<file path="config.mk">
export PLATFORM = ihp-sg13g2
export DESIGN_NAME = tlul_sram_bridge_flat
export DESIGN_NICKNAME = d
export VERILOG_FILES = /design/src/rtl/tlul_pkg.sv /design/src/rtl/tlul_sram_bridge_pkg.sv /design/src/rtl/tlul_sram_bridge_if.sv /design/src/rtl/tlul_sram_rsp_fifo.sv /design/src/rtl/tlul_sram_bridge.sv /design/src/flat_wrapper.sv
export SDC_FILE = /design/constraint.sdc
export NUM_CORES = 1
export LEC_CHECK = 0
export CORE_MARGIN = 18
export CORE_UTILIZATION = 30
export CTS_BUF_LIST = sg13g2_buf_4 sg13g2_buf_8
export CTS_CLUSTER_SIZE = 8
export DETAILED_ROUTE_END_ITERATION = 8
export DONT_BUFFER_PORTS = 1
export HOLD_SLACK_MARGIN = 0.03
export MAX_ROUTING_LAYER = Metal4
export PLACE_DENSITY = 0.49
export REMOVE_ABC_BUFFERS = 1
export SETUP_SLACK_MARGIN = 0.5
export SLEW_MARGIN = 20
export SYNTH_ARGS = -nofsm -noshare
export SYNTH_HDL_FRONTEND = slang
export SYNTH_SLANG_ARGS = --single-unit
</file>
<file path="constraint.sdc">
create_clock -name clk_i -period 2.4 [get_ports clk_i]
set_input_delay 0.48 -clock clk_i [delete_from_list [all_inputs] [get_ports clk_i]]
set_output_delay 0.48 -clock clk_i [all_outputs]
set_load 0.005 [all_outputs]
</file>
<file path="src/rtl/tlul_pkg.sv">
// Minimal TL-UL type slice shared by the host adapters and device-side bridges.
`default_nettype none

package tlul_pkg;

  localparam logic [2:0] PutFullData    = 3'h0;
  localparam logic [2:0] PutPartialData = 3'h1;
  localparam logic [2:0] Get            = 3'h4;

  localparam logic [2:0] AccessAck      = 3'h0;
  localparam logic [2:0] AccessAckData  = 3'h1;

  typedef struct packed {
    logic        a_valid;
    logic [2:0]  a_opcode;
    logic [1:0]  a_size;
    logic [7:0]  a_source;
    logic [31:0] a_address;
    logic [3:0]  a_mask;
    logic [31:0] a_data;
    logic        d_ready;
  } tl_h2d_t;

  typedef struct packed {
    logic        d_valid;
    logic [2:0]  d_opcode;
    logic [2:0]  d_param;
    logic [1:0]  d_size;
    logic [7:0]  d_source;
    logic        d_sink;
    logic [31:0] d_data;
    logic [7:0]  d_user;
    logic        d_error;
    logic        a_ready;
  } tl_d2h_t;

endpackage

`default_nettype wire

</file>
<file path="src/rtl/tlul_sram_bridge_pkg.sv">
// Types and helpers for the TL-UL to single-port SRAM bridge.
`default_nettype none

package tlul_sram_bridge_pkg;

  typedef struct packed {
    logic [2:0]  opcode;
    logic [1:0]  size;
    logic [7:0]  source;
    logic        error;
    logic [31:0] data;
  } rsp_entry_t;

  typedef enum logic [2:0] {
    ErrNone,
    ErrOpcode,
    ErrSize,
    ErrAlign,
    ErrMask,
    ErrFullMask,
    ErrRange
  } err_cause_t;

  // Byte lanes a beat of the given size may touch at the given word offset.
  function automatic logic [3:0] lane_mask(input logic [1:0] size, input logic [1:0] offset);
    case (size)
      2'd0:    lane_mask = 4'b0001 << offset;
      2'd1:    lane_mask = offset[1] ? 4'b1100 : 4'b0011;
      default: lane_mask = 4'b1111;
    endcase
  endfunction

endpackage

`default_nettype wire

</file>
<file path="src/rtl/tlul_sram_bridge_if.sv">
// TL-UL request/response pair between a host adapter and the SRAM bridge.
`default_nettype none

interface tlul_sram_bridge_if;

  tlul_pkg::tl_h2d_t tl_i;
  tlul_pkg::tl_d2h_t tl_o;

  modport master (output tl_i, input tl_o);
  modport slave  (input tl_i, output tl_o);

endinterface

`default_nettype wire

</file>
<file path="src/rtl/tlul_sram_rsp_fifo.sv">
// Synchronous-reset response FIFO; head is readable combinationally.
`default_nettype none

module tlul_sram_rsp_fifo
  import tlul_sram_bridge_pkg::*;
#(
  parameter int DEPTH = 2,
  localparam int PW = (DEPTH > 1) ? $clog2(DEPTH) : 1,
  localparam int CW = $clog2(DEPTH + 1)
) (
  input  logic          clk_i,
  input  logic          rst_ni,
  input  logic          push,
  input  rsp_entry_t    wdata,
  input  logic          pop,
  output rsp_entry_t    rdata,
  output logic          full,
  output logic          empty,
  output logic [CW-1:0] count
);

  rsp_entry_t mem [DEPTH];
  logic [PW-1:0] wptr, rptr;
  logic pop_en;

  assign empty  = (count == '0);
  assign full   = (count == CW'(DEPTH));
  assign pop_en = pop && !empty;
  assign rdata  = mem[rptr];

  always_ff @(posedge clk_i) begin
    if (push) begin
      mem[wptr] <= wdata;
    end
  end

  always_ff @(posedge clk_i) begin
    if (!rst_ni) begin
      wptr  <= '0;
      rptr  <= '0;
      count <= '0;
    end else begin
      if (push) begin
        wptr <= (wptr == PW'(DEPTH - 1)) ? '0 : wptr + 1'b1;
      end
      if (pop_en) begin
        rptr <= (rptr == PW'(DEPTH - 1)) ? '0 : rptr + 1'b1;
      end
      case ({push, pop_en})
        2'b10:   count <= count + CW'(1);
        2'b01:   count <= count - CW'(1);
        default: count <= count;
      endcase
    end
  end

endmodule

`default_nettype wire

</file>
<file path="src/rtl/tlul_sram_bridge.sv">
// TL-UL device bridge onto a 1-cycle-latency single-port word SRAM with buffered responses.
`default_nettype none

module tlul_sram_bridge
  import tlul_pkg::*;
  import tlul_sram_bridge_pkg::*;
#(
  parameter int SRAM_DEPTH          = 4096,
  parameter int OUTSTANDING         = 3,
  parameter bit ERR_ON_OUT_OF_RANGE = 1'b1,
  localparam int SRAM_AW            = $clog2(SRAM_DEPTH)
) (
  input  logic               clk_i,
  input  logic               rst_ni,
  tlul_sram_bridge_if.slave  tl,
  output logic               sram_req_o,
  output logic               sram_we_o,
  output logic [SRAM_AW-1:0] sram_addr_o,
  output logic [31:0]        sram_wdata_o,
  output logic [31:0]        sram_wmask_o,
  input  logic [31:0]        sram_rdata_i
);

  localparam int FIFO_DEPTH = OUTSTANDING - 1;
  localparam int CNT_W      = $clog2(FIFO_DEPTH + 1);

  tl_h2d_t    req;
  err_cause_t err_cause;
  logic       is_get, is_put, misaligned, out_of_range;
  logic [3:0] lanes;
  logic       a_ready, accept, d_valid, pop;

  assign req = tl.tl_i;

  always_comb begin
    is_get       = (req.a_opcode == Get);
    is_put       = (req.a_opcode == PutFullData) || (req.a_opcode == PutPartialData);
    lanes        = lane_mask(req.a_size, req.a_address[1:0]);
    misaligned   = ((req.a_size == 2'd1) && req.a_address[0]) ||
                   ((req.a_size == 2'd2) && (req.a_address[1:0] != 2'b00));
    out_of_range = (req.a_address >> 2) >= 32'(SRAM_DEPTH);
    err_cause    = ErrNone;
    if (!(is_get || is_put))                                          err_cause = ErrOpcode;
    else if (req.a_size > 2'd2)                                       err_cause = ErrSize;
    else if (misaligned)                                              err_cause = ErrAlign;
    else if (is_put && (((req.a_mask & ~lanes) != 4'h0) || (req.a_mask == 4'h0)))
                                                                      err_cause = ErrMask;
    else if ((req.a_opcode == PutFullData) && (req.a_mask != lanes))  err_cause = ErrFullMask;
    else if (ERR_ON_OUT_OF_RANGE && out_of_range)                     err_cause = ErrRange;
  end

  assign accept       = req.a_valid && a_ready;
  assign sram_req_o   = accept && (err_cause == ErrNone);
  assign sram_we_o    = !is_get;
  assign sram_addr_o  = req.a_address[SRAM_AW+1:2];
  assign sram_wdata_o = req.a_data;
  assign sram_wmask_o = {{8{req.a_mask[3]}}, {8{req.a_mask[2]}},
                         {8{req.a_mask[1]}}, {8{req.a_mask[0]}}};

  logic             stage_valid, stage_held, stage_error, stage_is_read, stage_push;
  logic [2:0]       stage_opcode;
  logic [1:0]       stage_size;
  logic [7:0]       stage_source;
  logic [31:0]      stage_data, live_data;
  logic             fifo_full, fifo_empty;
  logic [CNT_W-1:0] fifo_count;
  rsp_entry_t       push_entry, head;

  assign a_ready    = rst_ni && ((32'(fifo_count) + 32'(stage_valid)) < 32'(OUTSTANDING));
  assign live_data  = (stage_is_read && !stage_error) ? sram_rdata_i : 32'h0;
  assign stage_push = stage_valid && (!fifo_full || pop);

  // With the FIFO full and no pop, the stage keeps its entry and latches the read data.
  always_ff @(posedge clk_i) begin
    if (!rst_ni) begin
      stage_valid <= 1'b0;
      stage_held  <= 1'b0;
    end else begin
      if (stage_push) begin
        stage_valid <= 1'b0;
        stage_held  <= 1'b0;
      end else if (stage_valid) begin
        stage_held  <= 1'b1;
      end
      if (accept) begin
        stage_valid <= 1'b1;
        stage_held  <= 1'b0;
      end
    end
  end

  always_ff @(posedge clk_i) begin
    if (accept) begin
      stage_opcode  <= is_get ? AccessAckData : AccessAck;
      stage_size    <= req.a_size;
      stage_source  <= req.a_source;
      stage_error   <= (err_cause != ErrNone);
      stage_is_read <= is_get;
    end
    if (stage_valid && !stage_push && !stage_held) begin
      stage_data <= live_data;
    end
  end

  always_comb begin
    push_entry.opcode = stage_opcode;
    push_entry.size   = stage_size;
    push_entry.source = stage_source;
    push_entry.error  = stage_error;
    push_entry.data   = stage_held ? stage_data : live_data;
  end

  tlul_sram_rsp_fifo #(
    .DEPTH (FIFO_DEPTH)
  ) u_rsp_fifo (
    .clk_i  (clk_i),
    .rst_ni (rst_ni),
    .push   (stage_push),
    .wdata  (push_entry),
    .pop    (pop),
    .rdata  (head),
    .full   (fifo_full),
    .empty  (fifo_empty),
    .count  (fifo_count)
  );

  assign d_valid = rst_ni && !fifo_empty;
  assign pop     = d_valid && req.d_ready;

  always_comb begin
    tl.tl_o         = '0;
    tl.tl_o.a_ready = a_ready;
    if (d_valid) begin
      tl.tl_o.d_valid  = 1'b1;
      tl.tl_o.d_opcode = head.opcode;
      tl.tl_o.d_size   = head.size;
      tl.tl_o.d_source = head.source;
      tl.tl_o.d_data   = head.data;
      tl.tl_o.d_error  = head.error;
    end
  end

endmodule

`default_nettype wire

</file>
<file path="src/flat_wrapper.sv">
// flat-port wrapper written by rule: the top's interface ports become plain ports
module tlul_sram_bridge_flat import tlul_pkg::*; import tlul_sram_bridge_pkg::*;
#(
  parameter int SRAM_DEPTH          = 4096,
  parameter int OUTSTANDING         = 3,
  parameter bit ERR_ON_OUT_OF_RANGE = 1'b1,
  localparam int SRAM_AW            = $clog2(SRAM_DEPTH)
)
  (clk_i, rst_ni, sram_req_o, sram_we_o, sram_addr_o, sram_wdata_o, sram_wmask_o, sram_rdata_i, tl_tl_i, tl_tl_o);
  tlul_sram_bridge_if tl_i ();
  input  logic clk_i;
  input  logic rst_ni;
  output logic sram_req_o;
  output logic sram_we_o;
  output logic [SRAM_AW-1:0] sram_addr_o;
  output logic [31:0] sram_wdata_o;
  output logic [31:0] sram_wmask_o;
  input  logic [31:0] sram_rdata_i;
  input wire logic [$bits(tl_i.tl_i)-1:0] tl_tl_i;
  output wire logic [$bits(tl_i.tl_o)-1:0] tl_tl_o;
  assign tl_i.tl_i = tl_tl_i;
  assign tl_tl_o = tl_i.tl_o;
  tlul_sram_bridge #(.SRAM_DEPTH(SRAM_DEPTH), .OUTSTANDING(OUTSTANDING), .ERR_ON_OUT_OF_RANGE(ERR_ON_OUT_OF_RANGE)) u_core (.clk_i(clk_i), .rst_ni(rst_ni), .tl(tl_i), .sram_req_o(sram_req_o), .sram_we_o(sram_we_o), .sram_addr_o(sram_addr_o), .sram_wdata_o(sram_wdata_o), .sram_wmask_o(sram_wmask_o), .sram_rdata_i(sram_rdata_i));
endmodule
</file>
* After elaboration in Yosys (flattened, before gate mapping)
Memories as Yosys holds them, arrays and structs flattened. A register that Yosys moved wholly into a read port is not among the register bits.
Cells that the tools add are included.
** Storage, ports and cells
- Logic and storage cells :: 92
- Memories kept :: 1
- Input port bits :: 117
- Output and inout bits :: 138
- Flip-flop bits (word level) :: 53
- Memory bits (writable) :: 92
** Operators by class
- Reduce and logical (&&, ||, !) cells :: 36
- Muxes and demuxes :: 24
- Shift-type cells :: 1
- Bitwise operators :: 3
- $lt $le $gt $ge :: 3
- $add $sub $neg :: 5
- Equality and inequality tests :: 8
** Memories
- u_core.u_rsp_fifo.mem :: depth 2, bits a word 46, rd ports 1, clocked after memory_dff 1, wr ports 1, RTL line tlul_sram_rsp_fifo.sv:22 : rsp_entry_t mem [DEPTH];
** Operators by type and width (count)
- $mux W32 :: 3
- $lt A32 B2 Y1 const B :: 1
- $ge A30 B13 Y1 const B :: 1
- $mux W3 :: 6
- $logic_and A1 B1 Y1 :: 14
- $mux W1 :: 10
- $mux W10 :: 1
- $mux W4 :: 2
- $pmux W4 S2 :: 1
- $eq A2 B2 Y1 const B :: 3
- $logic_not A1 Y1 :: 6
- $logic_not A3 Y1 :: 2
- $reduce_bool A2 Y1 :: 3
- $logic_or A1 B1 Y1 :: 5
- $and A4 B4 Y4 :: 1
- $eq A2 B1 Y1 const B :: 2
- $logic_not A2 Y1 :: 2
- $logic_not A4 Y1 :: 1
- $ne A4 B4 Y1 :: 1
- $not A4 Y4 :: 1
- $pmux W2 S2 :: 1
- $reduce_bool A4 Y1 :: 1
- $shl A1 B2 Y4 const A :: 1
- $add A2 B1 Y3 :: 1
- 9 further kinds :: 10

* Logic depth before layout (Yosys ltp)
Gate-level depths: netlist of the first run.
- Depth after elaboration :: 13
- Depth in mapped cells :: 9
- Depth with buffers taken out :: 5

* Modules after synthesis
A second synthesis of the first run with hierarchy kept.
** Unflattened totals
- Cells, all modules :: 715
- Area, all modules :: 13591.5 µm²
** By module, submodules not included
- tlul_sram_rsp_fifo :: area an instance 7994.2 µm², cells an instance 273, instances 1
- tlul_sram_bridge :: area an instance 5597.3 µm², cells an instance 442, instances 1

* Least setup slack after synthesis of the first run
No wires, ideal clock.
- Path kind :: input port to output port
- Start :: input port rst_ni
- End :: output port sram_req_o
- Arrival time :: 1.171 ns
- Setup slack :: 0.749 ns
- Stages :: 6
- Data required time :: 1.920 ns
- Cell sequence :: buf_2 and2_1 nand2_1 buf_2 or4_1 nor3_1
** Between the ends
- Cells in the longest elaborated chain, start to end :: 3
** Ends and longest elaborated chain
- start: declaration :: RTL line flat_wrapper.sv:12 : input logic rst_ni;
- $logic_and A1 B1 Y1 :: RTL line tlul_sram_bridge.sv:69 : assign a_ready = rst_ni && ((32'(fifo_count) + 32'(stage_valid)) < 32'(OUTSTANDING));
- $logic_and A1 B1 Y1 :: RTL line tlul_sram_bridge.sv:52 : assign accept = req.a_valid && a_ready;
- $logic_and A1 B1 Y1 :: RTL line tlul_sram_bridge.sv:53 : assign sram_req_o = accept && (err_cause == ErrNone);
- end: declaration :: RTL line flat_wrapper.sv:13 : output logic sram_req_o;
No other way between the ends.

* Final worst setup path of the first run
- Start :: register u_core.u_rsp_fifo.count[1]
- End :: output port tl_tl_o[14]
** Between the ends
- Cells in the longest elaborated chain, start to end :: 4
** Ends and longest elaborated chain
- start: declaration :: RTL line tlul_sram_rsp_fifo.sv:19 : output logic [CW-1:0] count
- start signal: assignment :: RTL line tlul_sram_rsp_fifo.sv:50 : 2'b10: count <= count + CW'(1);
- start signal: assignment :: RTL line tlul_sram_rsp_fifo.sv:51 : 2'b01: count <= count - CW'(1);
- start signal: assignment :: RTL line tlul_sram_rsp_fifo.sv:52 : default: count <= count;
- $logic_not A2 Y1 :: RTL line tlul_sram_rsp_fifo.sv:26 : assign empty = (count == '0);
- $logic_not A1 Y1 :: RTL line tlul_sram_bridge.sv:127 : assign d_valid = rst_ni && !fifo_empty;
- $logic_and A1 B1 Y1 :: RTL line tlul_sram_bridge.sv:127
- $mux W32 :: RTL line tlul_sram_bridge.sv:133 : if (d_valid) begin
- end: declaration :: RTL line flat_wrapper.sv:20 : output wire logic [$bits(tl_i.tl_o)-1:0] tl_tl_o;
No other way between the ends.

==> results.cfg, run 1 <==
[status]
run_status = finished, violations left
violations = fanout limit

[job]
drv_cap = 0

[drt]
drc = 0
wirelength_microns = 27000
antenna_left = 0
viasPerCell = 5.47
first_iter_violations = 204
vias = 5365
routedWlPerCell_microns = 27.5
first_pass_iters = 4

[sta]
fin_crit_sh = 0.718
holdWs_ps = 266
drv_fanout = 1
max_clock_freq_mhz = 580
min_period_ps = 1720
worst_slew_pin_slew_ps = 442
setup_tns_ps = 0
slew_headroom = 0.824
drv_slew = 0
finalHoldViolations = 0
setup_viol = 0
skew_ps = 5.29
rsz0062_at_grt = no

[floorplan]
dieArea_sq_um = 60700
rows = 55
n_tap_cell = 0
core_area_sq_um = 43600
io_pins = 255
dieWidth_microns = 246
start_util = 0.305
die_h_microns = 246

[yosys]
syn_inst = 842
netlist-cell-type-count = 32
synth_top_area_frac = 0.513
synth.area.top_cells = dfrbpq_1 (51%), a21oi_1 (7.9%), nand2_1 (7.6%), buf_1 (6.6%), o21ai_1 (5.0%)
syn_area_sq_um = 13300
ys_warn_count = 1
ys_seq_elements = 139
yosys.area.top_type = dfrbpq_1
yosysSeqAreaShare = 0.513
syn_area_per_cell_sq_um = 15.8

[place]
dp.cells = 918
portBuffers = 0
dp_hpwl_microns = 21100
place.gp.congestion = 0.716

[final_layout]
layout_common_cells = nand2_1 (139), dfrbpq_1 (139), tiehi (139)
areaGrowthSynthToFinish_pct = 11.5
fill_cells = 2840
final_core_util = 0.340
multi_input_area_sq_um = 4920
layout.cells.non_filler = 980
layout.nets = 1088
diodes = 0
drive_above_1_share = 0.0776
ff_latch_area_sq_um = 6810

[grt]
grt_usage = 0.0824
grt_pass1_wl_microns = 40700
grt.overflow.total = 0
first_global_vias = 5781
antenna_found_initial = 0
grt_max_degree = 17

[clock_tree]
numCtsBuffers = 49
cts_tree = built
holdBufCountCts = 0
clkTransAtPathRegs_ps = 20
clock_path_buffers = 3
cts-root-buf = buf_8
clk_latency_ps = 300
clock_sinks = 139
htreeDepth = 5

[setup_path]
cp.required_ps = 1920
r2r-end = u_core.u_rsp_fifo.mem[1][34]$_DFFE_PP_
arrival_ps = 1240
r2r_start = u_core.u_rsp_fifo.count[0]$_SDFFE_PN0P_
cp_max_fo = 8
endpoint_kind = output pin
ff2ff_path_depth = 6
crit_start = u_core.u_rsp_fifo.count[1]$_SDFFE_PN0P_
worstSetupPathType = flop to output pin
start_kind = flop
rrSetupSlack_ps = 840

[min_path]
worstHoldStart = rst_ni
min_to = u_core.u_rsp_fifo.wptr$_SDFFE_PN0P_
hold_path.class = input pin to flop
holdPathStages = 1

[power_and_ir_drop]
ir_drop_mv = 3.51
powerDensity_nw_per_um2 = 425
p_leak_uw = 1.86
==> per-stage QoR <==
step	instance area (sq um)	worst slack, ps	power [uW]
after global placement	13600	654	4050
after floorplan	12900	-309	3930
after detailed placement	13600	627	4060
after global routing	14800	508	6570
final	14800	676	6300
after CTS	14800	582	6370
==> cells in the mapped netlist <==
cell type	instances
buf_8	13
dfrbpq_1	139
and2_1	7
tiehi	1
a21o_1	2
a221oi_1	5
nor2b_1	4
or2_1	6
nand4_1	2
xnor2_1	2
inv_1	11
nand3b_1	1
nand2b_1	46
nor3_1	4
and3_1	2
mux2_1	34
buf_16	3
buf_4	3
and4_1	1
nor4_1	6
xor2_1	1
o21ai_1	73
nand2b_2	1
a22oi_1	1
or4_1	2
a21oi_1	116
buf_2	14
nor2_1	72
buf_1	120
nand2_1	139
nand2_2	10
tielo	1
==> worst max path at each step <==
stage	to	cells after the start
2_1_floorplan	u_core.u_rsp_fifo.mem[0][32]$_DFFE_PP_	4
3_3_place_gp	u_core.u_rsp_fifo.mem[1][34]$_DFFE_PP_	6
3_5_place_dp	tl_tl_o[20]	5
4_1_cts	tl_tl_o[32]	5
5_1_grt	tl_tl_o[11]	5
6_report	tl_tl_o[14]	6
==> logic make-up after synthesis <==
logic type                share of synthesized area
muxes                                        0.0464
buffers and inverters                         0.116
and+or+nand+nor                               0.183
other                                       0.00109
DFF                                           0.513
xor gates and xnor gates                    0.00328
AOI/OAI and AO/OA                             0.137
==> worst max-delay path: stages (launching register included) <==
cell and delay [ps]:
dfrbpq_1 230, o21ai_1 160, buf_8 120, buf_8 80, buf_8 80, buf_1 170, a21oi_1 90
==> metal layers <==
layer / GRT usage / vias up / routed length, microns
Metal5: - / - / 0
Metal4: 0 / 0 / 522
Metal3: 0.110 / 43 / 13400
Metal2: 0.130 / 2415 / 13100
Metal1: - / 2907 / -
==> report_power, final <==
| part | switching [uW] | internal (uW) |
|---|---|---|
| registers | 106 | 3510 |
| clock network | 761 | 1500 |
| logic | 204 | 207 |
| total | 1070 | 5220 |
==> registers in the layout, summed over array words and instances, names as in the netlist, named ones only <==
register and count:
u_core.stage_size 2, u_core.stage_error 1, u_core.stage_source 8, u_core.stage_valid 1, u_core.stage_held 1, u_core.u_rsp_fifo.mem 88, u_core.u_rsp_fifo.rptr 1, u_core.stage_is_read 1
u_core.u_rsp_fifo.count 2, u_core.u_rsp_fifo.wptr 1, u_core.stage_data 32
==> cell type report <==
class	instances	share of cell area
multi-input cells	537	0.332
inverters	11	0.00404
tie cells	153	0.0750
repair buffers	80	0.0471
flip-flops and latches	139	0.460
clock inverters	11	0.00404
clock buffers	49	0.0781
==> what timing repair did <==
item                                    CTS  global route
setup buffers                             2             0
gates resized for setup                   0             2
endpoints found under the setup margin   29            11
pin swaps                                 1             0
endpoints found under the hold margin     0             0
(Power assumes the default switching activity.)
==> inputs of run 2 (changes only) <==
==> constraint.sdc (replaced) <==
create_clock -name clk_i -period 1.6 [get_ports clk_i]
set_input_delay 0.32 -clock clk_i [delete_from_list [all_inputs] [get_ports clk_i]]
set_output_delay 0.32 -clock clk_i [all_outputs]
set_load 0.005 [all_outputs]
==> results.cfg, run 2 (synthesized netlist as in run 1, its figures left out) <==
[status]
violations = fanout limit
run_status = finished, violations left

[setup_path]
cp.required_ps = 1280
path_delay_family = buffers and inverters
path_cells = o21ai_1 > buf_8 > buf_16 > buf_16 > a21oi_2
cp_slowest_stage_delay_ps = 210
arrival_ps = 1040
cp_max_fo = 8
critical_path_buf_inv_count = 3
crit_slowest_cell = dfrbpq_2
endpoint_kind = output pin
worstSetupPathType = flop to output pin
crit_start = u_core.u_rsp_fifo.count[1]$_SDFFE_PN0P_
worst_path_most_repeated_cell = buf_16
start_kind = flop
r2r_start = u_core.u_rsp_fifo.count[0]$_SDFFE_PN0P_

[final_layout]
reg_top3 = u_core.u_rsp_fifo.mem: 88 flops, u_core.stage_data: 32 flops, u_core.stage_source: 8 flops
layout.nets = 1162
layout.cells.non_filler = 1054
drive_above_1_share = 0.275
layout_common_cells = tiehi (139), dfrbpq_1 (133), nand2_1 (115)
fill_cells = 2653
largest_reg_flops = 88
diodes = 0
areaGrowthSynthToFinish_pct = 38.1
final_common_cell = tiehi
top_register = u_core.u_rsp_fifo.mem
final_core_util = 0.421

[sta]
worst_slew_pin_slew_ps = 208
min_period_ps = 1360
finalHoldViolations = 0
setup_viol = 0
rsz0062_at_grt = yes
max_clock_freq_mhz = 738
slew_headroom = 0.917
fin_ws_ps = 244
drv_fanout = 1
skew_ps = 12.3
drv_slew = 0
fin_crit_sh = 0.847

[floorplan]
die_h_microns = 246
n_tap_cell = 0
io_pins = 255
dieArea_sq_um = 60700
dieWidth_microns = 246
core_area_sq_um = 43600
rows = 55
start_util = 0.305

[clock_tree]
clock_path_buffers = 3
clock_sinks = 139
cts_tree = built
holdBufCountCts = 0
htreeDepth = 5
numCtsBuffers = 49
clkTransAtPathRegs_ps = 30
clk_latency_ps = 310
cts-root-buf = buf_8

[drt]
viasPerCell = 5.32
routedWlPerCell_microns = 27.7
routed.top_layer = Metal4
wirelength_microns = 29200
first_pass_iters = 4
antenna_left = 0
wl_metal4_microns = 405
first_iter_violations = 224
vias = 5606
metal2Wirelength_microns = 14900
drc = 0
dr_wl_metal3_microns = 13800

[min_path]
hold_path.class = input pin to flop
worstHoldStart = rst_ni

[place]
dp.cells = 935
place.gp.congestion = 0.713
dp_hpwl_microns = 21400
preCtsSetupSlack_ps = 235
portBuffers = 0

[power_and_ir_drop]
p_leak_uw = 1.73
ir_drop_mv = 16.8
powerDensity_nw_per_um2 = 544

[grt]
grt.overflow.total = 0
grt_usage = 0.0861
grt_max_degree = 17
antenna_found_initial = 0
first_global_vias = 5959
grt_pass1_wl_microns = 42500

[job]
drv_cap = 0
-- run 2: changes by cell type in the layout (fill, tap and decap cells not counted), moves of 24 or more --
cell     change
nor2_1      -33
a21oi_2     +55
nor2_2      +33
buf_8       +30
nand2_2     +24
nand2_1     -24
a21oi_1     -55
buf_16      +50
-- run 2: repair_timing --
action / in CTS / in global routing
hold endpoints to repair: 0 / 0
setup buffers: 40 / 19
pin swaps: 15 / 20
endpoints found under the setup margin: 176 / 174
resized for setup: 248 / 101
-- run 2: final timing paths --
kind | to | slack, ps | cells past startpoint
max | tl_tl_o[24] | 240 | 5
min | u_core.u_rsp_fifo.count[1]$_SDFFE_PN0P_ | 100 | 2
max reg2reg | u_core.u_rsp_fifo.count[0]$_SDFFE_PN0P_ | 280 | 14
min reg2reg | u_core.u_rsp_fifo.mem[1][0]$_DFFE_PP_ | 280 | 2
-- run 2: per-stage QoR --
step / total power, uW / setup TNS, ps / area (sq um) / hold WS, ps
6_report: 9980 / 0 / 18300 / 97.1
3_3_place_gp: 6080 / 0 / 13700 / 272
2_1_floorplan: 5900 / -66050 / 12900 / 263
5_1_grt: 10400 / 0 / 18300 / 49.6
3_5_place_dp: 6090 / 0 / 13700 / 276
4_1_cts: 9940 / 0 / 17200 / 70.7
-- run 2: where the power goes --
part,internal [uW],switching (uW)
registers,5270,175
clock network,2260,1150
logic,687,438
-- run 2: per-layer routing --
layer   GRT usage  vias up
Metal1          -     3069
Metal2      0.140     2490
Metal3      0.111       47
Metal4          0        0
Metal5          -        -
-- run 2: final cells by class --
class / instances / area (sq um) / share of cell area
sequential: 139 / 6820 / 0.372
multi-input combinational: 537 / 5450 / 0.297
timing repair buffer: 154 / 3680 / 0.201
clock buffer: 49 / 1160 / 0.0630
tie: 153 / 1110 / 0.0605
inverter: 11 / 74.4 / 0.00405
clock inverter: 11 / 59.9 / 0.00326
==> inputs of run 3 (changes only) <==
==> constraint.sdc (replaced) <==
create_clock -name clk_i -period 1.25 [get_ports clk_i]
set_input_delay 0.25 -clock clk_i [delete_from_list [all_inputs] [get_ports clk_i]]
set_output_delay 0.25 -clock clk_i [all_outputs]
set_load 0.005 [all_outputs]
==> results.cfg, run 3 (synthesized netlist as in run 1, its figures left out) <==
[status]
run_status = finished, violations left
violations = fanout limit, setup timing

[power_and_ir_drop]
powerDensity_nw_per_um2 = 692
ir_drop_mv = 33.8
power.total_uw = 12700
p_leak_uw = 1.73

[clock_tree]
clock_sinks = 139
clkTransAtPathRegs_ps = 20
cts-root-buf = buf_8
clk_latency_ps = 300
htreeDepth = 5
clock_path_buffers = 3
numCtsBuffers = 49
cts_tree = built

[drt]
wirelength_microns = 28500
first_iter_violations = 196
routedWlPerCell_microns = 27.1
vias = 5559
antenna_left = 0
viasPerCell = 5.28
first_pass_iters = 4
drc = 0

[job]
drv_cap = 0

[sta]
slew_headroom = 0.912
drv_slew = 0
setup_viol = 39
max_clock_freq_mhz = 779
rsz0062_at_grt = yes
fin_ws_ps = -32.9
setup_tns_ps = -664
fin_crit_sh = 1.03
worst_slew_pin_slew_ps = 222
skew_ps = 8.81
min_period_ps = 1280
finalHoldViolations = 0
drv_fanout = 1

[grt]
grt_pass1_wl_microns = 42500
grt_max_degree = 17
first_global_vias = 6027
antenna_found_initial = 0
grt.overflow.total = 0
grt_usage = 0.0854

[final_layout]
drive_above_1_share = 0.285
layout.cells.non_filler = 1053
areaGrowthSynthToFinish_pct = 38.4
layout_common_cells = tiehi (139), dfrbpq_1 (135), nand2_1 (104)
final_cell_area_sq_um = 18400
layout.nets = 1161
fill_cells = 2642
reg_top3 = u_core.u_rsp_fifo.mem: 88 flops, u_core.stage_data: 32 flops, u_core.stage_source: 8 flops
largest_reg_flops = 88
top_register = u_core.u_rsp_fifo.mem
final_common_cell = tiehi
diodes = 0

[setup_path]
crit_slowest_cell = dfrbpq_2
r2r_start = u_core.u_rsp_fifo.count[0]$_SDFFE_PN0P_
critical_path_buf_inv_count = 3
start_kind = flop
endpoint_kind = output pin
rrSetupSlack_ps = -20
path_delay_family = buffers and inverters
worst_path_most_repeated_cell = buf_8
r2r-end = u_core.stage_source[2]$_DFFE_PP_
worstSetupPathType = flop to output pin
cp.required_ps = 1000
cp_slowest_stage_delay_ps = 190
ff2ff_path_depth = 12
cp_max_fo = 8
path_cells = buf_8 > o21ai_1 > buf_8 > buf_4 > a21oi_1
arrival_ps = 1030

[place]
dpl_cell_area_sq_um = 13900
dp_hpwl_microns = 20900
preCtsSetupSlack_ps = 29.5
portBuffers = 0
dp.cells = 938
place.gp.congestion = 0.706

[floorplan]
n_tap_cell = 0
dieArea_sq_um = 60700
dieWidth_microns = 246
rows = 55
io_pins = 255
start_util = 0.305
core_area_sq_um = 43600
die_h_microns = 246

[min_path]
worstHoldStart = tl_tl_i[77]
min_to = u_core.stage_size[0]$_DFFE_PP_
holdPathStages = 2
hold_path.class = input pin to flop
[run 3: cell count changes in the layout (fill, tap and decap cells not counted), moves of 2 or more]
cell,change
dfrbpq_1,+2
nand2_2,+11
buf_16,+2
dlygate4sd3_1,+6
buf_8,-7
a21oi_2,+2
inv_1,+2
buf_1,-10
dfrbpq_2,-2
a21oi_1,-2
buf_2,+8
nand2_1,-11
[run 3: power by group]
group | internal [uW] | switching, uW | total (uW)
sequential | 6740 | 225 | 6970
clock | 2890 | 1470 | 4370
combinational | 834 | 554 | 1390
[run 3: worst max-delay path by stage]
stage                                             from                                      to  cells past startpoint
6_report       u_core.u_rsp_fifo.count[0]$_SDFFE_PN0P_                             tl_tl_o[35]                      5
3_3_place_gp                               tl_tl_i[53]                              sram_req_o                      4
2_1_floorplan  u_core.u_rsp_fifo.count[0]$_SDFFE_PN0P_  u_core.u_rsp_fifo.mem[0][32]$_DFFE_PP_                      4
5_1_grt        u_core.u_rsp_fifo.count[0]$_SDFFE_PN0P_                             tl_tl_o[40]                      6
3_5_place_dp                               tl_tl_i[53]                              sram_req_o                      4
4_1_cts        u_core.u_rsp_fifo.count[0]$_SDFFE_PN0P_                              sram_req_o                      4
[run 3: area by class of cell]
| cell class | instances | area, sq um | area share |
|---|---|---|---|
| inverters | 11 | 59.9 | 0.00326 |
| clock buffers | 49 | 1160 | 0.0629 |
| clock inverters | 11 | 59.9 | 0.00326 |
| multi-input cells | 537 | 5480 | 0.298 |
| tie cells | 153 | 1110 | 0.0604 |
| repair buffers | 153 | 3700 | 0.201 |
| flip-flops and latches | 139 | 6820 | 0.371 |
[run 3: metrics by stage]
step / util / hold WS (ps)
after floorplan: - / 263
after global placement: 0.319 / 270
after detailed placement: 0.319 / 276
after CTS: 0.400 / 47.3
after global routing: 0.422 / 33.9
final: 0.422 / 73.7
[run 3: timing repair]
action                                  CTS  global route
hold buffers                              2             4
gates resized for setup                 239            90
pin swaps                                17            17
endpoints found under the setup margin  186           186
setup buffers                            31            18
endpoints found under the hold margin     6             4
[run 3: per-layer routing]
layer / global-route usage / vias to the layer above / share of wire / wire (microns)
Metal3: 0.110 / 38 / 0.47 / 13300
Metal1: - / 3058 / - / -
Metal5: - / - / 0 / 0
Metal4: 0 / 0 / 0.0062 / 177
Metal2: 0.139 / 2463 / 0.53 / 15000
[run 3: worst reg2reg max path: cells and delay by family (launching register included)]
| kind | cells | stage delay, ps |
|---|---|---|
| and+or+nand+nor | 1 | 90 |
| buffers and inverters | 9 | 620 |
| muxes | 1 | 130 |
| AOI/OAI and AO/OA | 1 | 120 |
| DFF | 1 | 190 |
